<file path="src/rtl/branch_target_lut_if.sv">
// Bus bundle for the branch target lookup table.
// master drives lookup/write/clear requests; slave returns Target/TgtValid/Hit/Busy.
interface branch_target_lut_if #(
    parameter int AW = 4,
    parameter int PW = 10
);
    logic          LkEn;
    logic [AW-1:0] LkAddr;
    logic [PW-1:0] PC;
    logic          WrEn;
    logic [AW-1:0] WrAddr;
    logic [PW-1:0] WrData;
    logic          WrRel;
    logic          ClrStart;
    logic [PW-1:0] Target;
    logic          TgtValid;
    logic          Hit;
    logic          Busy;

    modport master (
        output LkEn, LkAddr, PC,
        output WrEn, WrAddr, WrData, WrRel,
        output ClrStart,
        input  Target, TgtValid, Hit, Busy
    );

    modport slave (
        input  LkEn, LkAddr, PC,
        input  WrEn, WrAddr, WrData, WrRel,
        input  ClrStart,
        output Target, TgtValid, Hit, Busy
    );
endinterface

</file>
<file path="src/rtl/branch_target_lut.sv">
// Programmable branch-target table: index -> absolute or PC-relative target.
// Ports: Clk, Reset (sync, active-high), bus (slave: lookup, write, clear sweep).
module branch_target_lut #(
    parameter int AW = 4,
    parameter int PW = 10
) (
    input  logic                 Clk,
    input  logic                 Reset,
    branch_target_lut_if.slave   bus
);
    localparam int DEPTH = 1 << AW;

    typedef enum logic {
        IDLE,
        SWEEP
    } state_t;

    state_t        state;
    state_t        state_nx;
    logic [AW-1:0] cnt;
    logic [AW-1:0] cnt_nx;
    logic          clr_en;
    logic          sweep;

    logic [DEPTH-1:0] valid;
    logic [DEPTH-1:0] rel_q;
    logic [PW-1:0]    data_q [DEPTH];

    logic          wr_ok;
    logic          fwd;
    logic          e_valid;
    logic          e_rel;
    logic [PW-1:0] e_data;
    logic          lk_hit;
    logic [PW-1:0] lk_tgt;

    logic          tv_q;
    logic          hit_q;
    logic [PW-1:0] tgt_q;

    // Clear-sweep FSM: state register
    always_ff @(posedge Clk) begin
        if (Reset) begin
            state <= IDLE;
            cnt   <= '0;
        end else begin
            state <= state_nx;
            cnt   <= cnt_nx;
        end
    end

    // Clear-sweep FSM: next state
    always_comb begin
        state_nx = state;
        cnt_nx   = cnt;
        clr_en   = 1'b0;
        unique case (state)
            IDLE: begin
                if (bus.ClrStart) begin
                    state_nx = SWEEP;
                    cnt_nx   = '0;
                end
            end
            SWEEP: begin
                clr_en = 1'b1;
                cnt_nx = cnt + 1'b1;
                if (&cnt) begin
                    state_nx = IDLE;
                end
            end
            default: begin
                state_nx = IDLE;
                cnt_nx   = '0;
            end
        endcase
    end

    assign sweep = (state == SWEEP);

    // Writes are dropped while the sweep owns the valid bits
    assign wr_ok = bus.WrEn && !sweep;

    always_ff @(posedge Clk) begin
        if (Reset) begin
            valid <= '0;
        end else begin
            if (clr_en) begin
                valid[cnt] <= 1'b0;
            end
            if (wr_ok) begin
                valid[bus.WrAddr] <= 1'b1;
            end
        end
    end

    // Payload storage is not reset; valid alone qualifies it
    always_ff @(posedge Clk) begin
        if (wr_ok) begin
            data_q[bus.WrAddr] <= bus.WrData;
            rel_q[bus.WrAddr]  <= bus.WrRel;
        end
    end

    // Write-first: a same-cycle write to the looked-up index wins
    assign fwd     = wr_ok && (bus.WrAddr == bus.LkAddr);
    assign e_valid = fwd | valid[bus.LkAddr];
    assign e_rel   = fwd ? bus.WrRel  : rel_q[bus.LkAddr];
    assign e_data  = fwd ? bus.WrData : data_q[bus.LkAddr];

    assign lk_hit = e_valid && !sweep;

    // Offset is full width, so plain modular add handles negatives
    always_comb begin
        lk_tgt = bus.PC + PW'(1);
        if (lk_hit) begin
            if (e_rel) begin
                lk_tgt = bus.PC + e_data;
            end else begin
                lk_tgt = e_data;
            end
        end
    end

    // Result register; Target/Hit hold between lookups
    always_ff @(posedge Clk) begin
        if (Reset) begin
            tv_q  <= 1'b0;
            hit_q <= 1'b0;
            tgt_q <= '0;
        end else begin
            tv_q <= bus.LkEn;
            if (bus.LkEn) begin
                hit_q <= lk_hit;
                tgt_q <= lk_tgt;
            end
        end
    end

    assign bus.TgtValid = tv_q;
    assign bus.Hit      = hit_q;
    assign bus.Target   = tgt_q;
    assign bus.Busy     = sweep;
endmodule

</file>
<file path="src/flat_wrapper.sv">
// flat-port wrapper written by rule: the top's interface ports become plain ports
module branch_target_lut_flat 
#(
    parameter int AW = 4,
    parameter int PW = 10
)
  (Clk, Reset, bus_LkEn, bus_LkAddr, bus_PC, bus_WrEn, bus_WrAddr, bus_WrData, bus_WrRel, bus_ClrStart, bus_Target, bus_TgtValid, bus_Hit, bus_Busy);
  branch_target_lut_if #(.AW(AW), .PW(PW)) bus_i ();
  input  logic Clk;
  input  logic Reset;
  input wire logic [$bits(bus_i.LkEn)-1:0] bus_LkEn;
  input wire logic [$bits(bus_i.LkAddr)-1:0] bus_LkAddr;
  input wire logic [$bits(bus_i.PC)-1:0] bus_PC;
  input wire logic [$bits(bus_i.WrEn)-1:0] bus_WrEn;
  input wire logic [$bits(bus_i.WrAddr)-1:0] bus_WrAddr;
  input wire logic [$bits(bus_i.WrData)-1:0] bus_WrData;
  input wire logic [$bits(bus_i.WrRel)-1:0] bus_WrRel;
  input wire logic [$bits(bus_i.ClrStart)-1:0] bus_ClrStart;
  output wire logic [$bits(bus_i.Target)-1:0] bus_Target;
  output wire logic [$bits(bus_i.TgtValid)-1:0] bus_TgtValid;
  output wire logic [$bits(bus_i.Hit)-1:0] bus_Hit;
  output wire logic [$bits(bus_i.Busy)-1:0] bus_Busy;
  assign bus_i.LkEn = bus_LkEn;
  assign bus_i.LkAddr = bus_LkAddr;
  assign bus_i.PC = bus_PC;
  assign bus_i.WrEn = bus_WrEn;
  assign bus_i.WrAddr = bus_WrAddr;
  assign bus_i.WrData = bus_WrData;
  assign bus_i.WrRel = bus_WrRel;
  assign bus_i.ClrStart = bus_ClrStart;
  assign bus_Target = bus_i.Target;
  assign bus_TgtValid = bus_i.TgtValid;
  assign bus_Hit = bus_i.Hit;
  assign bus_Busy = bus_i.Busy;
  branch_target_lut #(.AW(AW), .PW(PW)) u_core (.Clk(Clk), .Reset(Reset), .bus(bus_i));
endmodule
</file>
<file path="config.mk">
export PLATFORM = asap7
export DESIGN_NAME = branch_target_lut_flat
export DESIGN_NICKNAME = d
export VERILOG_FILES = /design/src/rtl/branch_target_lut_if.sv /design/src/rtl/branch_target_lut.sv /design/src/flat_wrapper.sv
export SDC_FILE = /design/constraint.sdc
export NUM_CORES = 1
export LEC_CHECK = 0
export BUFFER_PORTS_ARGS = -buffer_cell BUFx3_ASAP7_75t_R
export CELL_PAD_IN_SITES_DETAIL_PLACEMENT = 1
export CELL_PAD_IN_SITES_GLOBAL_PLACEMENT = 1
export CORE_ASPECT_RATIO = 0.7
export CORE_MARGIN = 1
export CORE_UTILIZATION = 50
export CORNER = TC
export CTS_CLUSTER_DIAMETER = 5
export DETAILED_ROUTE_END_ITERATION = 16
export PLACE_DENSITY_LB_ADDON = 0.12
export SLEW_MARGIN = 20
export SYNTH_ARGS = -nofsm -noshare
export SYNTH_HDL_FRONTEND = slang
export SYNTH_SLANG_ARGS = --single-unit
</file>
<file path="constraint.sdc">
# times in ps, capacitances in fF
create_clock -name Clk -period 880 [get_ports Clk]
set_input_delay 176 -clock Clk [delete_from_list [all_inputs] [get_ports Clk]]
set_output_delay 176 -clock Clk [all_outputs]
set_load 5 [all_outputs]
</file>
* Word-level counts from Yosys, hierarchy flattened
Memory sizes are Yosys's and may differ from the RTL's. Cells that the tools add are included.
Operators by class: add/subtract/negate cells 3, muxes and demuxes 24, equal/unequal tests 2, reductions and logical operators 7, order comparisons 5, bitwise logic cells 5
Operators by type and width (number):
- 16-bit 2-to-1 mux | 3
- 10-bit 2-to-1 mux | 3
- 16-bit bitwise AND | 1
- 16-bit bitwise mux | 1
- 16-bit NOT | 1
- 16-bit bitwise OR | 1
- 4-bit by 5-bit < comparator with 1-bit output (second input constant) | 3
- 10-bit by 1-bit adder with 10-bit output (second input constant) | 1
- 10-bit adder | 1
- 1-bit 2-to-1 mux | 10
- 1-bit binary-select mux with 4-bit select | 2
- 1-bit demux with 4-bit select | 2
- 4-bit by 1-bit greater-or-equal comparator with 1-bit output (second input constant) | 2
- 4-bit one-hot mux with 2 select lines | 1
- 1-bit logical AND | 5
- 4-bit by 1-bit adder with 4-bit output (second input constant) | 1
- 4-bit equality test | 1
- 4-bit 2-to-1 mux | 1
- 4-bit AND reduction | 1
- 2-bit inequality test (second input constant) | 1
- 1-bit one-hot mux with 2 select lines | 1
- 1-bit zero test | 1
- 1-bit NOT | 1
- 1-bit bitwise OR | 1
Word-level totals: output and inout port bits 13, flip-flop bits (word level) 49, memory bits (writable) 160, input port bits 34, memories 1, word-level logic and storage cells 54
Memory list:
- u_core.data_q | words 16, bits a word 10, read ports 1, clocked after memory_dff 0, write ports 1, line branch_target_lut.sv:27 | logic [PW-1:0] data_q [DEPTH];

* Logic depth before layout (Yosys ltp)
Gate-level depths: netlist (run 1).
word-level depth 10, gate-level depth with buffers 17, gate-level depth less buffers 14

* Worst setup path after synthesis (run 1)
No wires, ideal clock.
path type input -> register, from input bus_LkAddr[0], to register u_core.tgt_q[8], in the netlist u_core.bus.Target[8], cell stages on the path 16, data required time 860.3 ps, arrival 663.7 ps, setup time 19.7 ps, path buffers 3, setup slack 196.5 ps, cells stage by stage BUFx6f BUFx3 BUFx2 OA211x2 OR3x1 AO32x1 OAI21x1 FAx1 OR2x2 AO31x2 OA211x2 OR4x1 OA211x2 OR4x1 AOI21x1 OA31x2
On the way: longest elaborated chain between the ends 6, elaborated cells between the ends (all ways) 14, those cells by class 1 x add/sub; 1 x eq/ne; 8 x mux; 1 x bitwise; 2 x reduce/logical; 1 x memory
RTL lines:
- start: declaration | line flat_wrapper.sv:12 | input wire logic [$bits(bus_i.LkAddr)-1:0] bus_LkAddr;
- parallel branches: the longest is 5 deep, another holds memory 16 x 10 bit
- 10-bit 2-to-1 mux * | line branch_target_lut.sv:115 | if (lk_hit) begin
- end signal: assignment | line branch_target_lut.sv:134 | tgt_q <= lk_tgt;
- end: declaration | line branch_target_lut.sv:39 | logic [PW-1:0] tgt_q;
Mark *: on every way between the ends. The select of a mux whose other input is x is not followed. A chain may end at the register's enable or synchronous reset.

* Worst setup path in the final report (run 1)
Ends and elaborated chain as after synthesis.

==> impl_metrics.toml, run 1 <==
[finish]
area.growth.synth_to_final_pct = 8.989
nets = 1306
drive_gt1_frac = 0.3351
diodes = 0
final_common_cell = "DFFHQNx1"
mostFrequentLayoutCells = "DFFHQNx1 (209), AO21x1 (166), NAND2x1 (152)"

[logic_synthesis]
synthCells = 1278
synth_async_sr_flop_share = 0
ys_warn_count = 1
seq_area_frac_synth = 0.3823
synth_top_area_share = 0.3823
syn-num-nets = 1313
post_synth_num_cell_types = 37
synth_ff_type = "DFFHQNx1"
yosys.area.top_type = "DFFHQNx1"
netlist_area_um2 = 159.4
synth-seq-cells = 209
synth.area.top_cells = "DFFHQNx1 (38%), AO21x1 (9.1%), NAND2x1 (8.3%)"
synth_area_per_cell_um2 = 0.1248

[critical_path]
ff2ff_path_depth = 13
startpoint = "bus_LkAddr[0]"
crit_required_ps = 958
reg2reg_from = "u_core.bus.Busy$_SDFF_PP0_"
r2r_end = "u_core.bus.Target[8]$_SDFFE_PP0P_"
start_kind = "input pin"
path_class = "in -> reg"
arrival_ps = 752
path_max_fanout = 39
regToRegSetupSlack_ps = 301
crit_path_end_kind = "flip-flop"
worstSetupEndpoint = "u_core.bus.Target[8]$_SDFFE_PP0P_"

[clock_tree]
cts_tree = "built"
cts_resized = 0
cts_hold_buf = 0
htree_num_levels = 1
clk_latency_ps = 96
clock-sinks = 209
cts_setup_buffers = 0
clk_pin_slew_ps = 12
cts_made_buffers = 28
cts-root-buf = "BUFx8"
clk_path_buf_depth = 3

[global_routing]
grt.overflow.total = 0
grt_use_total = 0.1184
grt_pass1_vias = 10540
grt_max_degree = 49
grt_pass1_wl_um = 5880

[floorplan]
die-width_um = 23.34
io_pins = 47
die_area_um2 = 395.4
coreArea_um2 = 315.9
initial_utilization = 0.5046
chipHeight_um = 16.94
placementRows = 55

[drt]
vias = 11520
ant_nets = 0
first_pass_iters = 4
avgViaCountPerCell = 8.219
drt_iter0_markers = 189
totalWireLength_um = 3876
wl_per_cell_um = 2.765
drc = 0

[power]
vdd_ir_drop_max_mv = 3.435
total_power_mw = 1.075
p_per_area_nw_per_um2 = 6185
leakage_nw = 148.2

[timing]
drv_slew = 0
layout_min_cycle_time_ps = 674.6
skew_ps = 9.965
slew_headroom = 0.2319
tns_ps = 0
hold_viol = 0
worst_pin_slew_ps = 245.8
fin_crit_sh = 0.7666
fmax_ghz = 1.482
grt_setup_unrepaired = "false"
setup_viol = 0

[place]
place_congestion = 0.5745
io_buffers = 46
dp_hpwl_um = 2538

[job]
drv_cap = 0

[outcome]
status = "finished clean"

[hold_path]
hp-class = "reg -> reg"
-- layer usage --
metal  wire length, um  up-vias  track usage
M7                   0        -            0
M6                   0        0            0
M5                  88        0      0.01806
M4                 340       87      0.02629
M3                1748      548       0.2250
M2                1699     6579       0.3091
M1                   -     4309            -
-- sequential cells by signal (all words and copies together), names as in the netlist --
signal	flops
u_core.bus.Busy	1
u_core.bus.Hit	1
u_core.bus.Target	10
u_core.bus.TgtValid	1
u_core.cnt	4
u_core.data_q	160
u_core.rel_q	16
u_core.valid	16
-- per-stage QoR --
| stage | utilization | std cells | area, um2 | setup slack (ps) | hold slack (ps) |
|---|---|---|---|---|---|
| 2_1_floorplan | - | 1278 | 159.4 | 196.5 | 57.73 |
| 3_3_place_gp | 0.5061 | 1345 | 159.9 | 123.8 | 63.42 |
| 3_5_place_dp | 0.5061 | 1345 | 159.9 | 117.8 | 61.75 |
| 4_1_cts | 0.5472 | 1396 | 172.9 | 218.2 | 63.66 |
| 5_1_grt | 0.5500 | 1402 | 173.8 | 196.6 | 66.10 |
| 6_report | 0.5500 | 1402 | 173.8 | 205.4 | 64.05 |
-- cells in the mapped netlist (all sizes together), types with 4 or more instances --
library cell    n
DFFHQN        209
XNOR2          13
OA21          108
AND2           65
OAI21          19
OR4             6
NAND2         152
AO221           4
OR5             4
AND3           45
AO21          166
OR2            14
AOI21          25
BUF           102
OA31            7
INV           105
AOI221          6
NOR2           80
OR3            29
XOR2           10
OA211          89
-- worst max-delay path, cell delays in order --
cell and delay (ps):
BUFx4 38, BUFx3 66, NAND2x1 16, OA211x2 41, OR3x1 29, OA211x2 39
OAI21x1 23, FAx1 33, OR2x2 34, AO31x2 19, OA211x2 34, OR4x1 47
OA211x2 45, OR4x1 44, AOI21x1 16, OA31x2 28
-- worst min path at each step --
stage                                      start                                end  slack (ps)  cells past startpoint
6_report       u_core.bus.Target[6]$_SDFFE_PP0P_  u_core.bus.Target[6]$_SDFFE_PP0P_          64                      1
5_1_grt        u_core.bus.Target[6]$_SDFFE_PP0P_  u_core.bus.Target[6]$_SDFFE_PP0P_          66                      1
4_1_cts        u_core.bus.Target[6]$_SDFFE_PP0P_  u_core.bus.Target[6]$_SDFFE_PP0P_          64                      1
3_5_place_dp   u_core.bus.Target[4]$_SDFFE_PP0P_  u_core.bus.Target[4]$_SDFFE_PP0P_          62                      1
3_3_place_gp   u_core.bus.Target[4]$_SDFFE_PP0P_  u_core.bus.Target[4]$_SDFFE_PP0P_          63                      1
2_1_floorplan  u_core.bus.Target[2]$_SDFFE_PP0P_  u_core.bus.Target[2]$_SDFFE_PP0P_          58                      1
-- kinds of logic after synthesis --
kind of cell               synth area share
AOI/OAI and AO/OA                    0.2934
xor gates and xnor gates            0.02314
adders and majority gates          0.003749
buffers and inverters               0.07846
DFF                                  0.3823
and+or+nand+nor                      0.2190
-- layout make-up --
cell class              instances  area, um2
inverters                     105      4.593
fillers                      2154      142.2
well taps                     110      3.208
repair buffers                 65      6.051
clock inverters                15      2.668
multi-input cells             862      85.98
flip-flops and latches        209      60.94
clock buffers                  36      10.32
-- report_power, final --
part / leakage [nW] / switching (mW) / internal (mW) / total (mW)
Clock: 18.4 / 0.151 / 0.258 / 0.410
Sequential: 47.4 / 0.0418 / 0.385 / 0.427
Combinational: 82.4 / 0.102 / 0.136 / 0.238
Power figures use the tool's default switching activity.
==> inputs of run 2 (changes only) <==
- CORE_UTILIZATION: 50 -> 45
- clock period: 880 -> 590 ps (I/O delays scaled with it)
==> impl_metrics.toml, run 2 (synthesized netlist as in run 1, its figures left out) <==
[outcome]
status = "finished clean"

[global_routing]
grt_pass1_wl_um = 6118
grt.overflow.total = 0
grt_pass1_vias = 10480
grt_use_total = 0.1128
grt_max_degree = 48

[finish]
largestRegisters = "u_core.data_q x160, u_core.rel_q x16, u_core.valid x16"
area.growth.synth_to_final_pct = 13.42
largest_reg_flops = 160
final_area_um2 = 180.8
nets = 1361
final_common_cell = "DFFHQNx1"
drive_gt1_frac = 0.3635
top_register = "u_core.data_q"
mostFrequentLayoutCells = "DFFHQNx1 (209), AO21x1 (166), NAND2x1 (152)"
diodes = 0

[clock_tree]
cts_resized = 0
cts_hold_buf = 0
cts_setup_buffers = 0
cts_tree = "built"
clk_pin_slew_ps = 11
htree_num_levels = 1
clock-sinks = 209
cts-root-buf = "BUFx8"
clk_latency_ps = 97
clk_path_buf_depth = 3
cts_made_buffers = 28

[timing]
fmax_ghz = 1.945
hold_viol = 0
layout_min_cycle_time_ps = 514.2
setup_viol = 0
grt_setup_unrepaired = "false"
holdWs_ps = 47.17
fin_crit_sh = 0.8715
drv_slew = 0
slew_headroom = 0.4889
worst_pin_slew_ps = 163.5
skew_ps = 9.541

[drt]
ant_nets = 0
avgViaCountPerCell = 7.946
wl_per_cell_um = 2.770
drt_iter0_markers = 263
first_pass_iters = 4
vias = 11630
drc = 0
totalWireLength_um = 4056

[place]
dpl-instance-area_um2 = 165.7
io_buffers = 46
place_congestion = 0.5543
dp_hpwl_um = 2735

[floorplan]
die_area_um2 = 434.8
placementRows = 58
die-width_um = 24.50
io_pins = 47
initial_utilization = 0.4532
coreArea_um2 = 351.8
chipHeight_um = 17.75

[critical_path]
start_kind = "input pin"
path_class = "in -> reg"
cp_common_cell = "OA211x2"
crit_required_ps = 668
crit_chain = "BUFx4 > INVx2 > OA211x2 > OR3x1 > AO32x1 > OAI21x1 > FAx1 > OR2x2 > AO31x2 > OA211x2 > OR4x1 > OA211x2 > OR4x1 > AOI21x1 > OA31x2"
worst_path_max_delay_cell = "OA211x2"
path_max_fanout = 18
arrival_ps = 593
crit_path_end_kind = "flip-flop"
max_stage_delay_ps = 44
ff2ff_path_depth = 14

[hold_path]
holdPathStages = 2
hp-class = "in -> reg"

[power]
leakage_nw = 159.4
vdd_ir_drop_max_mv = 2.804
p_per_area_nw_per_um2 = 9103
total_power_mw = 1.646

[job]
drv_cap = 0
## run 2: final cells by class
cell class | instances | area, um2
Multi-Input combinational cell | 862 | 85.98
Timing Repair Buffer | 120 | 12.15
Clock inverter | 16 | 2.989
Sequential cell | 209 | 60.94
Tap cell | 116 | 3.383
Inverter | 105 | 4.607
Fill cell | 2351 | 171.0
Clock buffer | 36 | 10.77
## run 2: final timing paths
| kind | end | slack (ps) | startpoint |
|---|---|---|---|
| max | u_core.bus.Target[8]$_SDFFE_PP0P_ | 76 | bus_LkAddr[0] |
| min | u_core.bus.Target[1]$_SDFFE_PP0P_ | 47 | bus_LkEn |
| max reg2reg | u_core.bus.Target[8]$_SDFFE_PP0P_ | 95 | u_core.data_q[7][1]$_DFFE_PP_ |
| min reg2reg | u_core.bus.Target[4]$_SDFFE_PP0P_ | 61 | u_core.bus.Target[4]$_SDFFE_PP0P_ |
## run 2: power by group
| group | internal, mW | leakage [nW] | switching (mW) |
|---|---|---|---|
| combinational | 0.215 | 92.6 | 0.156 |
| sequential | 0.575 | 47.4 | 0.0612 |
| clock | 0.407 | 19.4 | 0.232 |
## run 2: per-layer routing
layer	part of all wire	global-route usage	routed length (um)
M2	0.46	0.3099	1879
M3	0.44	0.2013	1774
M4	0.079	0.02731	322
M5	0.019	0.01609	79
M6	0	0	0
M7	0	0	0
## run 2: stage by stage
stage / cells / setup TNS, ps / utilization / setup slack (ps)
2_1_floorplan: 1278 / -11.48 / - / -11.48
3_5_place_dp: 1403 / -32.96 / 0.4712 / -16.92
3_3_place_gp: 1399 / -23.45 / 0.4695 / -13.89
4_1_cts: 1455 / 0 / 0.5103 / 83.64
5_1_grt: 1464 / 0 / 0.5140 / 68.71
6_report: 1464 / 0 / 0.5140 / 75.83
## run 2: critical path, delay by kind of cell
family	cells	cell delay, ps
compound gates	8	238
fa+ha+maj	1	29
buf+inv	2	57
simple gates	4	141
==> inputs of run 3 (changes only) <==
- BUFFER_PORTS_ARGS: -buffer_cell BUFx3_ASAP7_75t_R -> -buffer_cell BUFx2_ASAP7_75t_R
==> impl_metrics.toml, run 3 (synthesized netlist as in run 1, its figures left out) <==
[power]
total_power_mw = 1.642
clkPwrFrac = 0.389
p_int_mw = 1.206
leakage_nw = 154.4
p_per_area_nw_per_um2 = 9224
switchingPower_mw = 0.4352
combPwrFrac = 0.223
p_seq_frac = 0.388
vdd_ir_drop_max_mv = 2.554
swShare = 0.2651

[clock_tree]
clock-sinks = 209
cts_hold_buf = 0
cts_setup_buffers = 0
htree_num_levels = 1
cts_resized = 0
clk_latency_ps = 98
cts_tree = "built"
clk_path_buf_depth = 3
cts-root-buf = "BUFx8"
clk_pin_slew_ps = 12
cts_made_buffers = 29

[global_routing]
grt_pass1_wl_um = 6044
grt_pass1_vias = 10490
grt_use_total = 0.1118
grt.overflow.total = 0
grt_max_degree = 58

[place]
io_buffers = 46
dp_cells = 1398
dp_hpwl_um = 2740
place_congestion = 0.5662

[drt]
drc = 0
totalWireLength_um = 4072
first_pass_iters = 4
wl_per_cell_um = 2.797
ant_nets = 0
drt_iter0_markers = 224
vias = 11650
avgViaCountPerCell = 8.001

[timing]
drv_slew = 0
fmax_ghz = 1.945
tns_ps = 0
worst_pin_slew_ps = 163.6
slew_headroom = 0.4888
layout_min_cycle_time_ps = 514.2
grt_setup_unrepaired = "false"
fin_crit_sh = 0.8715
hold_viol = 0
setup_viol = 0
skew_ps = 10.59

[floorplan]
initial_utilization = 0.4532
die-width_um = 24.50
chipHeight_um = 17.75
placementRows = 58
coreArea_um2 = 351.8
io_pins = 47
die_area_um2 = 434.8

[critical_path]
crit_required_ps = 669
path_class = "in -> reg"
crit_path_end_kind = "flip-flop"
startpoint = "bus_LkAddr[0]"
reg2reg_from = "u_core.bus.Busy$_SDFF_PP0_"
crit_chain = "BUFx4 > BUFx3 > BUFx10 > OA211x2 > OR3x1 > OA211x2 > OA31x2 > XNOR2x2 > AND2x2 > OA211x2 > OR4x1 > AOI21x1 > OA31x2"
cp_common_cell = "OA211x2"
start_kind = "input pin"
worst_path_max_delay_cell = "OA211x2"
max_stage_delay_ps = 53
path_max_fanout = 57
arrival_ps = 593

[hold_path]
min-delay-start = "bus_LkEn"
hp-class = "in -> reg"

[finish]
post-route-util = 0.5059
nets = 1352
area.growth.synth_to_final_pct = 11.62
final_common_cell = "DFFHQNx1"
largestRegisters = "u_core.data_q x160, u_core.rel_q x16, u_core.valid x16"
diodes = 0
mostFrequentLayoutCells = "DFFHQNx1 (209), AO21x1 (166), NAND2x1 (152)"
top_register = "u_core.data_q"
fin_cells = 1456
drive_gt1_frac = 0.3597
largest_reg_flops = 160

[job]
drv_cap = 0

[outcome]
status = "finished clean"
[run 3: cell types whose count changed in the layout (fill, tap and decap cells not counted), sizes merged]
cell	delta
CKINVDC	-4
INV	-2
BUF	-2
[run 3: through the flow]
| stage | hold WS (ps) | area [um2] | setup WS [ps] |
|---|---|---|---|
| finish | 51.84 | 178.0 | 75.84 |
| global route | 48.56 | 178.0 | 68.29 |
| CTS | 47.30 | 177.4 | 81.63 |
| detailed placement | 61.79 | 164.2 | -20.08 |
| global placement | 61.23 | 163.7 | -18.00 |
| floorplan | 57.73 | 160.2 | -11.48 |
[run 3: final cells by class]
class	count	area, um2
Clock inverter	10	1.516
Timing Repair Buffer	110	9.914
Fill cell	2282	173.8
Multi-Input combinational cell	862	85.98
Clock buffer	44	11.62
Inverter	105	4.607
Sequential cell	209	60.94
Tap cell	116	3.383
[run 3: path summary, 6_finish.rpt]
check / slack, ps / to / depth (start not counted)
worst min-delay path: 52 / u_core.bus.Target[1]$_SDFFE_PP0P_ / 2
worst min register to register: 61 / u_core.bus.Target[3]$_SDFFE_PP0P_ / 1
worst max-delay path: 76 / u_core.bus.Target[9]$_SDFFE_PP0P_ / 13
worst max register to register: 94 / u_core.bus.Target[8]$_SDFFE_PP0P_ / 13
[run 3: metal layers]
metal | part of all wire | wire length [um] | up-vias | track usage
M7 | 0 | 0 | - | 0
M6 | 0 | 0 | 0 | 0
M5 | 0.018 | 74 | 0 | 0.01432
M4 | 0.075 | 305 | 92 | 0.02777
M3 | 0.43 | 1750 | 502 | 0.1987
M2 | 0.48 | 1942 | 6653 | 0.3086
M1 | - | - | 4403 | -
[run 3: power groups by stage]
| stage | logic, mW | clock network [mW] | registers [mW] |
|---|---|---|---|
| after global placement | 0.359 | 0 | 0.648 |
| final | 0.366 | 0.639 | 0.637 |
| after detailed placement | 0.363 | 0 | 0.647 |
| after global routing | 0.384 | 0.660 | 0.642 |
| after floorplan | 0.320 | 0 | 0.640 |
| after CTS | 0.365 | 0.644 | 0.637 |
[run 3: critical path: cells and delay by family]
family                 cells  cell delay [ps]
AO/OA/AOI/OAI              6              206
XOR/XNOR                   1               34
buffers and inverters      3              101
AND/OR/NAND/NOR            3               97
